## src/rtl/usb_tx_serializer_pkg.sv

```systemverilog
// ----------------------------------------------------------------------------
// usb_tx_pkg
// Shared types and constants for the USB full-speed transmit serializer.
//   tx_state_t  : serializer FSM states
//   SYNC_BYTE   : SYNC pattern sent ahead of packet data when SYNC insertion
//                 is built in (USB_TX_SYNC_EN)
//   STUFF_LIMIT : run of consecutive 1s that forces a stuff bit
//   LINE_*      : bus line states encoded as {d_plus, d_minus}
// ----------------------------------------------------------------------------
package usb_tx_pkg;

    typedef enum logic [2:0] {
        ST_IDLE,
        ST_SHIFT,
        ST_STUFF,
        ST_EOP_SE0,
        ST_EOP_J
    } tx_state_t;

    localparam logic [7:0] SYNC_BYTE   = 8'h80;
    localparam int         STUFF_LIMIT = 6;

    localparam logic [1:0] LINE_J   = 2'b10;
    localparam logic [1:0] LINE_K   = 2'b01;
    localparam logic [1:0] LINE_SE0 = 2'b00;

endpackage

```

## src/rtl/usb_tx_serializer_if.sv

```systemverilog
// ----------------------------------------------------------------------------
// usb_tx_serializer_if
// Byte handshake between the TX packet-assembly logic and the serializer.
//   tx_data  : packet byte, LSB sent first
//   tx_valid : tx_data/tx_last valid
//   tx_last  : byte is the final byte of the packet
//   tx_ready : serializer holding register empty
// A byte transfers on a rising edge where tx_valid & tx_ready.
// modport master : upstream packet source
// modport slave  : serializer
// ----------------------------------------------------------------------------
interface usb_tx_serializer_if;

    logic [7:0] tx_data;
    logic       tx_valid;
    logic       tx_last;
    logic       tx_ready;

    modport master (
        output tx_data,
        output tx_valid,
        output tx_last,
        input  tx_ready
    );

    modport slave (
        input  tx_data,
        input  tx_valid,
        input  tx_last,
        output tx_ready
    );

endinterface

```

## src/rtl/usb_tx_serializer_nrzi_encoder.sv

```systemverilog
// ----------------------------------------------------------------------------
// usb_nrzi_encoder
// Registered NRZI line driver. On each bit_strobe the line is updated:
//   force_se0 : drive SE0 (NRZI level is kept)
//   force_j   : drive J and re-seed the NRZI level to J
//   otherwise : tx_bit = 0 toggles J/K, tx_bit = 1 holds the current level
// Ports:
//   clk, rst            : clock, asynchronous active-high reset (line -> J)
//   tx_bit              : data/stuff bit to encode
//   bit_strobe          : update the line this cycle
//   force_se0, force_j  : EOP line overrides (force_se0 wins)
//   d_plus, d_minus     : registered bus outputs
// ----------------------------------------------------------------------------
module usb_nrzi_encoder
    import usb_tx_pkg::*;
(
    input  logic clk,
    input  logic rst,
    input  logic tx_bit,
    input  logic bit_strobe,
    input  logic force_se0,
    input  logic force_j,
    output logic d_plus,
    output logic d_minus
);

    logic [1:0] line_reg;
    logic [1:0] line_next;
    logic       level_reg;      // 1 = J, 0 = K
    logic       level_next;

    always_comb begin
        line_next  = line_reg;
        level_next = level_reg;
        if (bit_strobe) begin
            if (force_se0) begin
                line_next = LINE_SE0;
            end else if (force_j) begin
                level_next = 1'b1;
                line_next  = LINE_J;
            end else begin
                level_next = tx_bit ? level_reg : ~level_reg;
                line_next  = level_next ? LINE_J : LINE_K;
            end
        end
    end

    always_ff @(posedge clk or posedge rst) begin
        if (rst) begin
            line_reg  <= LINE_J;
            level_reg <= 1'b1;
        end else begin
            line_reg  <= line_next;
            level_reg <= level_next;
        end
    end

    assign d_plus  = line_reg[1];
    assign d_minus = line_reg[0];

endmodule

```

## src/rtl/usb_tx_serializer.sv

```systemverilog
// ----------------------------------------------------------------------------
// usb_tx_serializer
// USB full-speed transmit serializer: takes packet bytes over a valid/ready
// handshake, shifts them out LSB-first, inserts a stuff bit after every
// STUFF_LIMIT consecutive 1s, NRZI-encodes onto d_plus/d_minus and closes
// each packet with EOP (SE0, SE0, J).
// Build option: define USB_TX_SYNC_EN to send SYNC_BYTE ahead of the first
// packet byte; otherwise upstream supplies SYNC as the first byte.
// Parameters:
//   CLKS_PER_BIT : clock cycles per bus bit period (>= 2)
// Ports:
//   clk, rst  : clock, asynchronous active-high reset
//   bus       : byte handshake (slave side)
//   d_plus    : bus D+ (registered)
//   d_minus   : bus D- (registered)
//   tx_active : high from the first bit of a packet through the end of EOP
//   tx_err    : one-cycle pulse when the next byte is missing (underrun)
// ----------------------------------------------------------------------------
module usb_tx_serializer
    import usb_tx_pkg::*;
#(
    parameter int CLKS_PER_BIT = 8
)
(
    input  logic                 clk,
    input  logic                 rst,
    usb_tx_serializer_if.slave   bus,
    output logic                 d_plus,
    output logic                 d_minus,
    output logic                 tx_active,
    output logic                 tx_err
);

    localparam int            TW         = $clog2(CLKS_PER_BIT);
    localparam logic [TW-1:0] TIMER_LAST = TW'(CLKS_PER_BIT - 1);
    localparam logic [2:0]    ONES_LIMIT = 3'(STUFF_LIMIT);

    tx_state_t     state_reg, state_next;
    logic [TW-1:0] timer_reg, timer_next;
    logic [7:0]    shift_reg, shift_next;
    logic [2:0]    bit_idx_reg, bit_idx_next;
    logic [2:0]    ones_reg, ones_next;
    logic          last_reg, last_next;
    logic          se0_second_reg, se0_second_next;
    logic          active_reg, active_next;
    logic          err_reg, err_next;

    logic [7:0]    hold_data_reg;
    logic          hold_last_reg;
    logic          hold_full_reg;

    logic          expire;
    logic          strobe;
    logic          nrzi_bit;
    logic          force_se0;
    logic          force_j;
    logic          consume;
    logic          advance;

    assign expire = (timer_reg == TIMER_LAST);

    // ------------------------------------------------------------------
    // Next-state / line-update logic. Every line update (strobe) restarts
    // the bit timer, so each segment lasts exactly CLKS_PER_BIT cycles.
    // ------------------------------------------------------------------
    always_comb begin
        state_next      = state_reg;
        shift_next      = shift_reg;
        bit_idx_next    = bit_idx_reg;
        ones_next       = ones_reg;
        last_next       = last_reg;
        se0_second_next = se0_second_reg;
        active_next     = active_reg;
        err_next        = 1'b0;
        strobe          = 1'b0;
        nrzi_bit        = 1'b0;
        force_se0       = 1'b0;
        force_j         = 1'b0;
        consume         = 1'b0;
        advance         = 1'b0;

        case (state_reg)
            ST_IDLE: begin
                if (hold_full_reg) begin
                    state_next   = ST_SHIFT;
                    active_next  = 1'b1;
                    bit_idx_next = 3'd0;
                    strobe       = 1'b1;
`ifdef USB_TX_SYNC_EN
                    // Holding byte stays put until SYNC has been shifted out.
                    shift_next   = SYNC_BYTE;
                    last_next    = 1'b0;
                    nrzi_bit     = SYNC_BYTE[0];
`else
                    shift_next   = hold_data_reg;
                    last_next    = hold_last_reg;
                    consume      = 1'b1;
                    nrzi_bit     = hold_data_reg[0];
`endif
                    ones_next    = nrzi_bit ? 3'd1 : 3'd0;
                end
            end

            ST_SHIFT: begin
                if (expire) begin
                    if (ones_reg == ONES_LIMIT) begin
                        state_next = ST_STUFF;
                        strobe     = 1'b1;
                        nrzi_bit   = 1'b0;
                        ones_next  = 3'd0;
                    end else begin
                        advance = 1'b1;
                    end
                end
            end

            // The stuff bit does not move bit_idx, so the end-of-byte
            // decision after it is the one the preceding data bit deferred.
            ST_STUFF: begin
                if (expire) begin
                    advance = 1'b1;
                end
            end

            ST_EOP_SE0: begin
                if (expire) begin
                    strobe = 1'b1;
                    if (!se0_second_reg) begin
                        se0_second_next = 1'b1;
                        force_se0       = 1'b1;
                    end else begin
                        state_next = ST_EOP_J;
                        force_j    = 1'b1;
                    end
                end
            end

            ST_EOP_J: begin
                if (expire) begin
                    state_next  = ST_IDLE;
                    active_next = 1'b0;
                end
            end

            default: begin
                state_next = ST_IDLE;
            end
        endcase

        // Move to the next data bit, the next byte, or EOP.
        if (advance) begin
            strobe = 1'b1;
            if (bit_idx_reg != 3'd7) begin
                state_next   = ST_SHIFT;
                bit_idx_next = bit_idx_reg + 3'd1;
                nrzi_bit     = shift_reg[bit_idx_next];
                ones_next    = nrzi_bit ? ones_reg + 3'd1 : 3'd0;
            end else if (last_reg || !hold_full_reg) begin
                err_next        = ~last_reg;
                state_next      = ST_EOP_SE0;
                force_se0       = 1'b1;
                se0_second_next = 1'b0;
            end else begin
                state_next   = ST_SHIFT;
                shift_next   = hold_data_reg;
                last_next    = hold_last_reg;
                consume      = 1'b1;
                bit_idx_next = 3'd0;
                nrzi_bit     = hold_data_reg[0];
                ones_next    = nrzi_bit ? ones_reg + 3'd1 : 3'd0;
            end
        end

        if (strobe || expire) begin
            timer_next = '0;
        end else begin
            timer_next = timer_reg + 1'b1;
        end
    end

    always_ff @(posedge clk or posedge rst) begin
        if (rst) begin
            state_reg      <= ST_IDLE;
            timer_reg      <= '0;
            shift_reg      <= '0;
            bit_idx_reg    <= '0;
            ones_reg       <= '0;
            last_reg       <= 1'b0;
            se0_second_reg <= 1'b0;
            active_reg     <= 1'b0;
            err_reg        <= 1'b0;
        end else begin
            state_reg      <= state_next;
            timer_reg      <= timer_next;
            shift_reg      <= shift_next;
            bit_idx_reg    <= bit_idx_next;
            ones_reg       <= ones_next;
            last_reg       <= last_next;
            se0_second_reg <= se0_second_next;
            active_reg     <= active_next;
            err_reg        <= err_next;
        end
    end

    // ------------------------------------------------------------------
    // Holding register. Capture and consume never coincide: capture needs
    // it empty, consume needs it full.
    // ------------------------------------------------------------------
    always_ff @(posedge clk or posedge rst) begin
        if (rst) begin
            hold_data_reg <= '0;
            hold_last_reg <= 1'b0;
            hold_full_reg <= 1'b0;
        end else if (consume) begin
            hold_full_reg <= 1'b0;
        end else if (bus.tx_valid && !hold_full_reg) begin
            hold_data_reg <= bus.tx_data;
            hold_last_reg <= bus.tx_last;
            hold_full_reg <= 1'b1;
        end
    end

    assign bus.tx_ready = ~hold_full_reg;
    assign tx_active    = active_reg;
    assign tx_err       = err_reg;

    usb_nrzi_encoder u_nrzi (
        .clk        (clk),
        .rst        (rst),
        .tx_bit     (nrzi_bit),
        .bit_strobe (strobe),
        .force_se0  (force_se0),
        .force_j    (force_j),
        .d_plus     (d_plus),
        .d_minus    (d_minus)
    );

endmodule
```

## src/flat_wrapper.sv

```systemverilog
// flat-port wrapper written by rule: the top's interface ports become plain ports
module usb_tx_serializer_flat import usb_tx_pkg::*;
#(
    parameter int CLKS_PER_BIT = 8
)
  (clk, rst, d_plus, d_minus, tx_active, tx_err, bus_tx_data, bus_tx_valid, bus_tx_last, bus_tx_ready);
  usb_tx_serializer_if bus_i ();
  input  logic clk;
  input  logic rst;
  output logic d_plus;
  output logic d_minus;
  output logic tx_active;
  output logic tx_err;
  input wire logic [$bits(bus_i.tx_data)-1:0] bus_tx_data;
  input wire logic [$bits(bus_i.tx_valid)-1:0] bus_tx_valid;
  input wire logic [$bits(bus_i.tx_last)-1:0] bus_tx_last;
  output wire logic [$bits(bus_i.tx_ready)-1:0] bus_tx_ready;
  assign bus_i.tx_data = bus_tx_data;
  assign bus_i.tx_valid = bus_tx_valid;
  assign bus_i.tx_last = bus_tx_last;
  assign bus_tx_ready = bus_i.tx_ready;
  usb_tx_serializer #(.CLKS_PER_BIT(CLKS_PER_BIT)) u_core (.clk(clk), .rst(rst), .bus(bus_i), .d_plus(d_plus), .d_minus(d_minus), .tx_active(tx_active), .tx_err(tx_err));
endmodule
```

## config.mk

```make
export PLATFORM = ihp-sg13g2
export DESIGN_NAME = usb_tx_serializer_flat
export DESIGN_NICKNAME = d
export VERILOG_FILES = /design/src/rtl/usb_tx_serializer_pkg.sv /design/src/rtl/usb_tx_serializer_if.sv /design/src/rtl/usb_tx_serializer_nrzi_encoder.sv /design/src/rtl/usb_tx_serializer.sv /design/src/flat_wrapper.sv
export SDC_FILE = /design/constraint.sdc
export NUM_CORES = 1
export LEC_CHECK = 0
export BUFFER_PORTS_ARGS = -buffer_cell sg13g2_buf_4
export CORE_MARGIN = 30
export CORE_UTILIZATION = 35
export DETAILED_ROUTE_END_ITERATION = 16
export GPL_ROUTABILITY_DRIVEN = 0
export PLACE_DENSITY = 0.55
export SYNTH_ARGS = -nofsm -noshare
export SYNTH_HDL_FRONTEND = slang
export SYNTH_HIERARCHICAL = 1
export SYNTH_SLANG_ARGS = --single-unit
export TNS_END_PERCENT = 20
```

## constraint.sdc

```tcl
create_clock -name clk -period 2.3 [get_ports clk]
set_input_delay 0.46 -clock clk [delete_from_list [all_inputs] [get_ports clk]]
set_output_delay 0.46 -clock clk [all_outputs]
set_load 0.01 [all_outputs]
```

# Yosys cells after proc, flatten, opt, wreduce, memory -nomap -nowiden
# Cells that the tools add are included.
# W data, S select, Z words.
word_totals:
  register_bits: 37
  input_bits: 12
  word_cells: 133
classes:
  add_sub_neg: 3
  n_lt_le_gt_ge: 1
  n_eq_ne: 16
  muxes: 83
  n_bitwise: 5
  n_reduce_logical: 11
op_table:
  columns: ["op", "n"]
  rows:
  - ["$mux W3", 22]
  - ["$mux W1", 46]
  - ["$mux W8", 5]
  - ["$ne A3 B1 Y1 const B", 6]
  - ["$pmux W3 S5", 1]
  - ["$add A3 B1 Y3 const B", 3]
  - ["$eq A3 B3 Y1 const B", 3]
  - ["$mux W2", 4]
  - ["$reduce_and A7 Y1", 1]
  - ["$eq A3 B2 Y1 const B", 2]
  - ["$ne A2 B1 Y1 const B", 3]
  - ["$pmux W3 S2", 1]
  - ["$not A1 Y1", 5]
  - ["$lt A3 B4 Y1 const B", 1]
  - ["$pmux W1 S2", 2]
  - ["$reduce_and A2 Y1", 2]
  - ["$reduce_bool A2 Y1", 2]
  - ["$bmux W1 S3", 1]
  - ["$eq A3 B1 Y1 const B", 1]
  - ["$logic_not A3 Y1", 1]
  - ["$ne A3 B3 Y1 const B", 1]
  - ["$pmux W1 S3", 1]
  - ["$reduce_and A3 Y1", 1]
  - ["$logic_or A1 B1 Y1", 2]
  - ["other kinds (2)", 2]

# Longest topological paths before layout
# Gate-level depths: netlist of run 1.
logic_depth:
  depth_word: 9
  ltp_mapped: 9
  depth_no_buf: 8

# Cells and area by module
# Netlist of run 1, hierarchy kept.
modules_own_cells:
  columns: ["mod", "instances", "cells_each", "area_per_inst_um2"]
  rows:
  - ["usb_tx_serializer", 1, 153, 2942.9]
  - ["usb_nrzi_encoder", 1, 19, 284.9]

# Worst setup path after synthesis of run 1
# No wires, ideal clock.
synth_timing:
  path_kind: "flip-flop to flip-flop"
  startpoint: "register u_core.bit_idx_reg[0]"
  endpoint: "register u_core.u_nrzi.line_reg[0]"
  t_arrival_ns: 1.063
  required_ns: 2.172
  setup_slack_ns: 1.108
  stages_incl_launch_ff: 9
  n_path_buf: 1
  path_cell_list: "dfrbpq_1 -> buf_4 -> mux4_1 -> mux2_1 -> nand4_1 -> o21ai_1 -> xnor2_1 -> nand3_1 -> o21ai_1"
synth_between:
  elab_chain_cells: 9
  elab_cells_between_ends: 12
synth_lines:
  columns: ["element", "line", "text"]
  rows:
  - ["start: declaration", "usb_tx_serializer.sv:41", "logic [2:0] bit_idx_reg, bit_idx_next;"]
  - ["start signal: assignment", "usb_tx_serializer.sv:196", "bit_idx_reg <= bit_idx_next;"]
  - ["$add A3 B1 Y3", "usb_tx_serializer.sv:155", "bit_idx_next = bit_idx_reg + 3'd1;"]
  - ["$bmux W1 S3", "usb_tx_serializer.sv:156", "nrzi_bit = shift_reg[bit_idx_next];"]
  - ["$mux W1 (implied by the code)", "usb_tx_serializer.sv:156", null]
  - ["$mux W1 (*)", "usb_tx_serializer.sv:153", "if (bit_idx_reg != 3'd7) begin"]
  - ["$mux W1 (*)", "usb_tx_serializer.sv:151", "if (advance) begin"]
  - ["named net u_core.nrzi_bit", "usb_tx_serializer.sv:54", "logic nrzi_bit;"]
  - ["$mux W1 (*)", "usb_tx_serializer_nrzi_encoder.sv:42", "level_next = tx_bit ? level_reg : ~level_reg;"]
  - ["$mux W2 (*)", "usb_tx_serializer_nrzi_encoder.sv:43", "line_next = level_next ? LINE_J : LINE_K;"]
  - ["$mux W2 (*)", "usb_tx_serializer_nrzi_encoder.sv:38", "end else if (force_j) begin"]
  - ["$mux W2 (*)", "usb_tx_serializer_nrzi_encoder.sv:36", "if (force_se0) begin"]
  - ["end signal: assignment", "usb_tx_serializer_nrzi_encoder.sv:53", "line_reg <= line_next;"]
  - ["end: declaration", "usb_tx_serializer_nrzi_encoder.sv:27", "logic [1:0] line_reg;"]
# The timed path passes the listed nets; every way through them passes the cells marked *. The select of a mux whose other input is x is not followed.
# A chain may end at the register's enable or synchronous reset.

# Worst setup path after layout of run 1
layout_timing:
  startpoint: "register u_core.timer_reg[0]"
  endpoint: "register u_core.u_nrzi.level_reg"
layout_between:
  elab_chain_cells: 8
  elab_cells_between_ends: 19
layout_lines:
  columns: ["element", "line", "text"]
  rows:
  - ["start: declaration", "usb_tx_serializer.sv:39", "logic [TW-1:0] timer_reg, timer_next;"]
  - ["start signal: assignment", "usb_tx_serializer.sv:194", "timer_reg <= timer_next;"]
  - ["$eq A3 B3 Y1 (*)", "usb_tx_serializer.sv:60", "assign expire = (timer_reg == TIMER_LAST);"]
  - ["$mux W1", "usb_tx_serializer.sv:126", "if (expire) begin"]
  - ["$mux W1", "usb_tx_serializer.sv:82", "case (state_reg)"]
  - ["$mux W1", "usb_tx_serializer.sv:158", "end else if (last_reg || !hold_full_reg) begin"]
  - ["$mux W1", "usb_tx_serializer.sv:153", null]
  - ["$mux W1 (*)", "usb_tx_serializer.sv:151", null]
  - ["named net u_core.force_se0", "usb_tx_serializer.sv:55", "logic force_se0;"]
  - ["$not A1 Y1 (no line) (*)", null, null]
  - ["$reduce_and A2 Y1 (no line) (*)", null, null]
  - ["end signal: assignment", "usb_tx_serializer_nrzi_encoder.sv:54", "level_reg <= level_next;"]
  - ["end: declaration", "usb_tx_serializer_nrzi_encoder.sv:29", "logic level_reg;"]
# The timed path passes the listed nets; every way through them passes the cells marked *.

==> results of run 1 <==
-- critical path, delay by kind of cell (launching register included) --
family / cells / cell delay, ns
buffers and inverters: 1 / 0.18
and+or+nand+nor: 4 / 0.49
AOI/OAI and AO/OA: 4 / 0.41
DFF: 1 / 0.21
-- where the power goes --
group,internal (mW),switching [mW]
logic,0.294,0.225
registers,1.20,0.127
clock network,0.148,0.140
total,1.65,0.492
-- cell families after synthesis --
kind of cell           count (synthesis)
multiplexers                          20
AO/OA/AOI/OAI                         35
XOR/XNOR                               4
flip-flops                            36
AND/OR/NAND/NOR                       59
buffers and inverters                 18
-- routing by layer --
metal	up-vias	part of all wire, %
Metal2	550	50
Metal3	18	47
Metal4	2	2.6
Metal5	-	0.41
Metal1	680	-
-- through the flow --
| step | hold WS, ns | instance area [µm²] |
|---|---|---|
| 2_1_floorplan | 0.2671 | 3228 |
| 3_3_place_gp | 0.2818 | 3451 |
| 3_5_place_dp | 0.2884 | 3451 |
| 4_1_cts | 0.3002 | 3603 |
| 5_1_grt | 0.3179 | 3603 |
| 6_report | 0.2949 | 3603 |
-- worst max-delay path by stage --
stage	start	to	slack, ns	cells past startpoint
2_1_floorplan	rst	u_core/bit_idx_reg[0]	1.06	1
3_3_place_gp	u_core/timer_reg[0]	u_core/u_nrzi/line_reg[0]	0.91	8
3_5_place_dp	u_core/timer_reg[0]	u_core/u_nrzi/level_reg	0.86	9
4_1_cts	u_core/timer_reg[0]	u_core/u_nrzi/level_reg	0.85	9
5_1_grt	u_core/timer_reg[0]	u_core/u_nrzi/line_reg[0]	0.67	8
6_report	u_core/timer_reg[0]	u_core/u_nrzi/level_reg	0.87	9
-- cells in the final DEF (no fill, tap or decap) --
master and instances:
nand3b_1 2, nand4_1 1, nand2_1 10, nor2b_1 7, nand3_1 6, or2_1 1
buf_1 7, o21ai_1 17, mux2_1 18, and2_1 3, a21o_2 1, a21oi_1 10
xnor2_1 2, or2_2 1, a21o_1 5, mux4_1 2, inv_1 17, nor2_1 14
buf_4 25, dfrbpq_1 36, a21oi_2 1, nor3_1 3, nand2b_1 8, nor3_2 1
a22oi_1 1, nor4_2 1, xor2_1 2, nor2_2 1
-- cell type report --
type                    instances  area (µm²)
multi-input cells             118        1334
clock inverters                 4       21.77
inverters                      13       70.76
repair buffers                 23       283.0
flip-flops and latches         36        1764
clock buffers                   9       130.6
fillers                       558        5423
==> reports/qor.csv, run 1 <==
stage,metric,value,unit
placement,post-place-ws,0.8606,ns
die,start_util,35.76,%
power_and_ir_drop,power.total,2.138,mW
setup_path,crit_chain,nand3_1 > buf_1 > nor3_2 > a21oi_1 > nor2_1 > a21o_1 > nand2b_1 > o21ai_1 > o21ai_1,
grt,grt_use_metal2,7.230,%
route,dr.pass1.iters,4,
synth,synth_nets,184,
setup_path,critPathMaxStageDelay,0.21,ns
sta,drv_fanout,0,
clock_tree,cts-buffers-inserted,9,
setup_path,path_class,register to register,
grt,gr-usage-metal3,4.979,%
synth,synth_comb_area_leader,simple AND/OR/NAND/NOR gates,
synth,ys_ff_latch,36,
synth,avgSynthCellArea,18.77,µm²
run,drv_cap,0,
cells_and_area,final_util,39.92,%
setup_path,cp.arrival,1.52,ns
placement,hpwlAfterDp,3620,µm
synth,synth-seq-area-share,54.64,%
cells_and_area,drive_gt1_share,15.27,%
setup_path,timing.rr.end,u_core/u_nrzi/level_reg,
die,taps,0,
clock_tree,cts.sinks,36,
setup_path,cp_max_fo,8,
synth,synth-xor-area-share,1.799,%
sta,max_freq,700.1,MHz
synth,ys_types,29,
placement,place_inst,190,
synth,yosysWarnings,5,
sta,fin_crit_sh,62.10,%
cells_and_area,largest_reg_flops,8,
worst_hold_path,hold_end,u_core/timer_reg[0],
grt,grt_most_used_layer,Metal2,
synth,synth.top_cells.by_count,"dfrbpq_1, mux2_1, o21ai_1",
synth,synth_ff_type,dfrbpq_1,
die,die-area,0.02435,mm²
die,num_rows,25,
cells_and_area,stdcell_count,203,
clock_tree,htree_levels,3,
grt,grt_pass1_vias,1302,
die,io_pins,17,
grt,track_usage,2.992,%
power_and_ir_drop,ir_drop,4.292,mV
setup_path,cp-start-kind,register,
route,routed_via_density,6.158,
setup_path,path_common_cell,o21ai_1,
status,outcome,"complete, no violations",
setup_path,reg2reg_depth,9,
setup_path,regToRegSetupSlack,0.87,ns
grt,grt_max_degree,9,
die,core_area,0.009027,mm²
sta,finalSetupViolCount,0,
sta,drv_slew,0,
setup_path,cpMaxStageDelayCell,dfrbpq_1,
grt,grt_overflow,0,
clock_tree,cts_tree,built,
setup_path,crit_path_end_kind,register,
synth,synthSimpleGateAreaFrac,16.25,%
die,die_h,156.0,µm
setup_path,required,2.40,ns
synth,netlist_instances,172,
clock_tree,cts_resized,0,
sta,clock_skew,0.002296,ns
route,wl_per_cell,23.81,µm
power_and_ir_drop,power_density,593.2,mW/mm²
cells_and_area,nets,213,
clock_tree,insertion_delay,0.22,ns
synth,synth.area.mux_share,12.48,%
route,dr_total_vias,1250,
route,metal4_length,124,µm
grt,grt_pass1_wl,7992,µm
grt,grtUsagemetal4,0,%
synth,yosysMostFrequentCell,dfrbpq_1,
route,wl_metal2,2417,µm
route,drtAntennaViolNets,0,
power_and_ir_drop,p_leak,356.7,nW
synth,synth_area_leaders,"dfrbpq_1, mux2_1, o21ai_1, nor2_1, a21oi_1",
clock_tree,hold_buffers,0,
sta,worst_slack,0.8716,ns
placement,io_buffer_count,16,
cells_and_area,antenna_cells,0,
route,drt-initial-drc-count,67,
synth,syn-cell-area,0.003228,mm²
clock_tree,cts-root-buf,buf_4,
route,wirelength,4834,µm
sta,grt_setup_unrepaired,no,
clock_tree,clock_path_buffers,2,
grt,antenna_found_initial,0,
sta,tightest_slew,0.2405,ns
cells_and_area,area_growth,11.64,%
setup_path,timing.rr.start,u_core/timer_reg[0],
synth,synth_top_area_cell,dfrbpq_1,
clock_tree,clkSlewWorstSetupHoldPaths,0.04,ns
worst_hold_path,holdPathStages,1,
route,wl_metal3,2272,µm
sta,tns,0,ns
synth,synth_top_area_share,54.64,%
synth,synth_compound_area_share,10.79,%
route,drc,0,
sta,relSlewSlack,90.41,%
clock_tree,cts_setup_buffers,0,
sta,fin_crit,1.428,ns
sta,hold_viol,0,
worst_hold_path,hp-class,register to register,
worst_hold_path,min_from,u_core/timer_reg[0],
die,die_x,156.0,µm
No activity file was read; power rests on OpenSTA's default activity.
==> inputs of run 2 (changes only) <==
Clock period 2.3 ns to 1.35 ns, I/O delays scaled along.
==> reports/qor.csv, run 2 (same netlist as run 1, synthesis figures left out) <==
stage,metric,value,unit,change
power_and_ir_drop,power.total,3.713,mW,+74%
die,io_pins,17,,unchanged
route,metal4_length,26,µm,-79%
power_and_ir_drop,p_switching,875.4,µW,+78%
die,taps,0,,unchanged
setup_path,cpMaxStageDelayCell,dfrbpq_1,,
die,start_util,35.76,%,unchanged
sta,hold_viol,0,,unchanged
grt,grt_pass1_wl,8164,µm,+2.2%
power_and_ir_drop,p_int,2.838,mW,+72%
setup_path,required,1.45,ns,-0.95 ns
setup_path,crit_path_end_kind,register,,
power_and_ir_drop,p_comb_share,24.9,%,+0.6 points
setup_path,path_depth,8,,-1
power_and_ir_drop,swShare,23.58,%,+0.57 points
clock_tree,insertion_delay,0.22,ns,about the same
setup_path,path_common_cell,o21ai_1,,
route,wl_metal2,2836,µm,+17%
route,drc,0,,unchanged
setup_path,critPathBufInv,2,,+1
clock_tree,cts.sinks,36,,unchanged
clock_tree,clkSlewWorstSetupHoldPaths,0.04,ns,about the same
sta,max_freq,811.9,MHz,+16%
setup_path,cpLargestDelayFamily,simple AND/OR/NAND/NOR gates,,
power_and_ir_drop,p_leak,347.1,nW,-2.7%
grt,antenna_found_initial,0,,unchanged
setup_path,cp_max_fo,7,,-1
route,wl_per_cell,24.35,µm,+2.2%
sta,relSlewSlack,89.97,%,-0.44 points
setup_path,critPathMaxStageDelay,0.21,ns,about the same
route,dr_total_vias,1239,,-0.88%
setup_path,reg2reg_depth,8,,-1
sta,drv_fanout,0,,unchanged
cells_and_area,final_cell_mix,"dfrbpq_1, buf_4, mux2_1",,
die,die_h,156.0,µm,unchanged
clock_tree,hold_buffers,0,,unchanged
clock_tree,cts_tree,built,,
setup_path,path_class,register to register,,
sta,clock_skew,0.004921,ns,+0.002626 ns
die,die_x,156.0,µm,unchanged
setup_path,cp-start-kind,register,,
route,drtAntennaViolNets,0,,unchanged
cells_and_area,largest_reg_flops,8,,unchanged
die,die-area,0.02435,mm²,unchanged
setup_path,cp.arrival,1.34,ns,-0.18 ns
sta,tns,0,ns,unchanged
grt,grt_max_degree,9,,unchanged
power_and_ir_drop,ir_drop,5.236,mV,+22%
clock_tree,cts-root-buf,buf_4,,
cells_and_area,nets,221,,+3.8%
placement,hpwlAfterDp,3959,µm,+9.4%
grt,grt_overflow,0,,unchanged
clock_tree,clock_path_buffers,2,,unchanged
die,num_rows,25,,unchanged
worst_hold_path,hp-class,primary input to register,,
cells_and_area,final_common_cell,dfrbpq_1,,
sta,fin_crit_sh,91.24,%,+29 points
cells_and_area,drive_gt1_share,17.54,%,+2.3 points
sta,tightest_slew,0.2516,ns,+0.01112 ns
cells_and_area,fillers,586,,+5.0%
sta,fin_crit,1.232,ns,-0.1966 ns
cells_and_area,area_growth,14.05,%,
power_and_ir_drop,power_density,1009,mW/mm²,+70%
grt,grt_pass1_vias,1288,,-1.1%
route,routed_via_density,5.872,,-4.6%
worst_hold_path,holdPathStages,3,,+2
placement,io_buffer_count,16,,unchanged
setup_path,crit_chain,nand3_1 > buf_4 > buf_1 > nor3_1 > and2_1 > nor2b_1 > o21ai_1 > o21ai_1,,
run,drv_cap,0,,unchanged
die,core_area,0.009027,mm²,unchanged
power_and_ir_drop,p_clk_share,13.5,%,about the same
sta,drv_slew,0,,unchanged
sta,grt_setup_unrepaired,no,,
route,dr.pass1.iters,4,,unchanged
cells_and_area,antenna_cells,0,,unchanged
status,outcome,"complete, no violations",,
clock_tree,cts-buffers-inserted,9,,unchanged
route,drt-initial-drc-count,59,,-12%
route,wirelength,5137,µm,+6.3%
sta,finalSetupViolCount,0,,unchanged
grt,track_usage,3.115,%,+0.12 points
clock_tree,htree_levels,3,,unchanged
route,wl_metal3,2274,µm,about the same
power_and_ir_drop,pwr-share-seq,61.6,%,-0.6 points
run 2: cell types whose count changed in the layout (fill, tap and decap cells not counted), sizes merged:
cell	delta
buf	+8
run 2: final cells by class:
cell class / instances / area, µm² / share of cell area [%]
multi-input combinational: 118 / 1339 / 36.37
clock inverter: 4 / 21.77 / 0.5914
clock buffer: 9 / 130.6 / 3.549
timing repair buffer: 31 / 348.4 / 9.463
sequential: 36 / 1771 / 48.10
inverter: 13 / 70.76 / 1.922
run 2: timing repair:
item                                    4_1_cts  5_1_grt
endpoints found under the setup margin        0        3
gates resized for setup                       0        5
setup buffers                                 0        2
run 2: power groups by stage:
stage          sequential [mW]  clock, mW  combinational, mW
2_1_floorplan             2.21          0              0.751
3_3_place_gp              2.28          0              0.896
3_5_place_dp              2.30          0              0.915
4_1_cts                   2.28      0.526              0.923
5_1_grt                   2.33      0.569               1.03
6_report                  2.29      0.501              0.926
run 2: worst paths after layout:
check	startpoint	end	slack (ns)
worst max-delay path	u_core/timer_reg[0]	u_core/u_nrzi/level_reg	0.12
worst min-delay path	bus_tx_data[0]	u_core/hold_data_reg[0]	0.21
worst max register to register	u_core/timer_reg[0]	u_core/u_nrzi/level_reg	0.12
worst min register to register	u_core/timer_reg[0]	u_core/timer_reg[0]	0.30
max in group asynchronous	rst	u_core/hold_last_reg	0.63
min in group asynchronous	rst	u_core/u_nrzi/line_reg[1]	0.29
run 2: routing by layer:
metal / track usage (%) / share of wire [%] / vias up
Metal2: 7.549 / 55 / 540
Metal3: 5.139 / 44 / 6
Metal4: 0.03756 / 0.51 / 0
Metal1: - / - / 693
Metal5: 0 / 0 / -
run 2: worst register-to-register path: cells and delay by family (launching register included):
family                 cells  stage delay [ns]
AND/OR/NAND/NOR            4             0.52
buffers and inverters      2             0.22
flip-flops                 1             0.21
AO/OA/AOI/OAI              2             0.16
run 2: through the flow:
stage          hold WS (ns)  cell area (µm²)  utilization [%]  worst slack, ns  cells
2_1_floorplan        0.2671             3228                -           0.1583    172
3_3_place_gp         0.2853             3495            38.71           0.1296    196
3_5_place_dp         0.2889             3495            38.71          0.08548    196
4_1_cts              0.1923             3647            40.40          0.07051    209
5_1_grt              0.2017             3681            40.78         0.004834    211
6_report             0.2057             3681            40.78           0.1183    211
==> inputs of run 3 (changes only) <==
Settings changed: BUFFER_PORTS_ARGS -buffer_cell sg13g2_buf_4 to unset, CORE_UTILIZATION 35 to 40, DONT_BUFFER_PORTS set to 1, PLACE_DENSITY 0.55 to 0.58.
==> reports/qor.csv, run 3 (same netlist as run 1, synthesis figures left out) <==
stage,metric,value,unit,change
status,outcome,"complete, no violations",,
die,die_x,149.8,µm,-4.0%
setup_path,crit_path_end_kind,register,,
sta,clock_skew,0.004340,ns,-0.0005816 ns
cells_and_area,nets,206,,-6.8%
run,drv_cap,0,,unchanged
sta,fin_crit_sh,94.01,%,+2.8 points
grt,grt_pass1_vias,1248,,-3.1%
setup_path,cp_max_fo,5,,-2
cells_and_area,final_common_cell,dfrbpq_1,,
sta,relSlewSlack,91.15,%,+1.2 points
clock_tree,clock_path_buffers,2,,unchanged
route,routed_via_density,6.281,,+7.0%
sta,drv_slew,0,,unchanged
sta,finalSetupViolCount,0,,unchanged
power_and_ir_drop,p_leak,285.1,nW,-18%
cells_and_area,stdcell_count,196,,-7.1%
sta,worst_slack,0.08081,ns,-0.03747 ns
route,drc,0,,unchanged
setup_path,required,1.44,ns,about the same
sta,whs,0.1429,ns,-0.06281 ns
setup_path,crit_end,u_core/u_nrzi/level_reg,,
power_and_ir_drop,p_clk_share,13.6,%,about the same
clock_tree,cts-buffers-inserted,9,,unchanged
route,drtAntennaViolNets,0,,unchanged
cells_and_area,final_util,45.11,%,+4.3 points
setup_path,reg2reg_depth,9,,+1
clock_tree,htree_levels,3,,unchanged
route,dr_total_vias,1231,,-0.65%
cells_and_area,antenna_cells,0,,unchanged
placement,io_buffer_count,0,,-16
sta,tns,0,ns,unchanged
clock_tree,cts.sinks,36,,unchanged
route,wl_per_cell,25.94,µm,+6.5%
setup_path,timing.rr.start,u_core/timer_reg[1],,
placement,post-place-ws,0.02328,ns,-0.06220 ns
sta,fin_crit,1.269,ns,+0.03747 ns
power_and_ir_drop,power_density,1056,mW/mm²,+4.7%
setup_path,setup.worst_path.start,u_core/timer_reg[1],,
placement,hpwlAfterDp,3841,µm,-3.0%
die,num_rows,23,,-8.0%
clock_tree,clkSlewWorstSetupHoldPaths,0.04,ns,about the same
setup_path,timing.rr.end,u_core/u_nrzi/level_reg,,
sta,drv_fanout,0,,unchanged
grt,grt_pass1_wl,7797,µm,-4.5%
die,taps,0,,unchanged
power_and_ir_drop,swShare,23.92,%,+0.35 points
route,wirelength,5084,µm,-1.0%
grt,track_usage,3.202,%,+0.087 points
setup_path,cp.arrival,1.36,ns,+0.02 ns
setup_path,path_class,register to register,,
route,drt-initial-drc-count,62,,+5.1%
grt,grt_overflow,0,,unchanged
grt,antenna_found_initial,0,,unchanged
cells_and_area,drive_gt1_share,16.33,%,-1.2 points
clock_tree,cts_tree,built,,
route,dr.pass1.iters,4,,unchanged
power_and_ir_drop,pwr-share-seq,62.2,%,+0.6 points
power_and_ir_drop,ir_drop,4.729,mV,-9.7%
worst_hold_path,hp-class,primary input to register,,
power_and_ir_drop,p_comb_share,24.2,%,-0.7 points
clock_tree,hold_buffers,0,,unchanged
die,start_util,41.58,%,+5.8 points
cells_and_area,largest_reg_flops,8,,unchanged
cells_and_area,final_area,0.003502,mm²,-4.9%
die,die_h,149.8,µm,-4.0%
setup_path,regToRegSetupSlack,0.08,ns,-0.04 ns
power_and_ir_drop,p_int,2.814,mW,-0.84%
cells_and_area,area_growth,8.488,%,
power_and_ir_drop,power.total,3.699,mW,-0.39%
placement,place_inst,179,,-8.7%
die,die-area,0.02245,mm²,-7.8%
sta,hold_viol,0,,unchanged
sta,tightest_slew,0.2219,ns,-0.02969 ns
placement,placed_cell_area,0.003260,mm²,-6.7%
sta,grt_setup_unrepaired,no,,
clock_tree,cts-root-buf,buf_4,,
grt,grt_max_degree,9,,unchanged
die,io_pins,17,,unchanged
power_and_ir_drop,p_switching,884.9,µW,+1.1%
sta,max_freq,787.9,MHz,-3.0%
clock_tree,insertion_delay,0.22,ns,about the same
cells_and_area,final_cell_mix,"dfrbpq_1, mux2_1, inv_1, o21ai_1",,
setup_path,cp-start-kind,register,,
die,core_area,0.007762,mm²,-14%
-- run 3: worst min path at each step --
| stage | slack (ns) | from | endpoint | cells past startpoint |
|---|---|---|---|---|
| after floorplan | 0.27 | u_core/timer_reg[0] | u_core/timer_reg[0] | 1 |
| after global placement | 0.28 | u_core/timer_reg[0] | u_core/timer_reg[0] | 1 |
| after detailed placement | 0.29 | u_core/timer_reg[0] | u_core/timer_reg[0] | 1 |
| after CTS | 0.14 | bus_tx_data[0] | u_core/hold_data_reg[0] | 2 |
| after global routing | 0.14 | bus_tx_data[0] | u_core/hold_data_reg[0] | 2 |
| final | 0.14 | bus_tx_data[0] | u_core/hold_data_reg[0] | 2 |
-- run 3: final cells by class --
cell class / count / area, µm²
fillers: 452 / 4260
flip-flops and latches: 36 / 1776
multi-input cells: 118 / 1357
repair buffers: 16 / 145.2
clock buffers: 9 / 130.6
inverters: 13 / 70.76
clock inverters: 4 / 21.77
-- run 3: layer usage --
layer   wire (µm)  global-route usage, %
Metal5          0                      0
Metal4         56                      0
Metal2       2754                  7.649
Metal3       2273                  5.397
-- run 3: timing repair --
item / 4_1_cts / 5_1_grt
gates resized for setup: 0 / 14
setup buffers: 0 / 4
endpoints found under the setup margin: 0 / 13
-- run 3: power groups by stage --
stage / clock (mW) / sequential [mW] / combinational [mW]
floorplan: 0 / 2.21 / 0.751
global placement: 0 / 2.28 / 0.825
detailed placement: 0 / 2.30 / 0.848
CTS: 0.519 / 2.29 / 0.850
global route: 0.553 / 2.34 / 0.984
finish: 0.502 / 2.30 / 0.894
-- run 3: worst max-delay path, cell delays in order (launching register included) --
cell and delay [ns]:
dfrbpq_2 0.20, nand3_1 0.16, buf_4 0.14, nor4_2 0.20, a21oi_2 0.07, nor2_2 0.07, a21o_1 0.10, nand2b_1 0.09
o21ai_1 0.08, o21ai_1 0.04
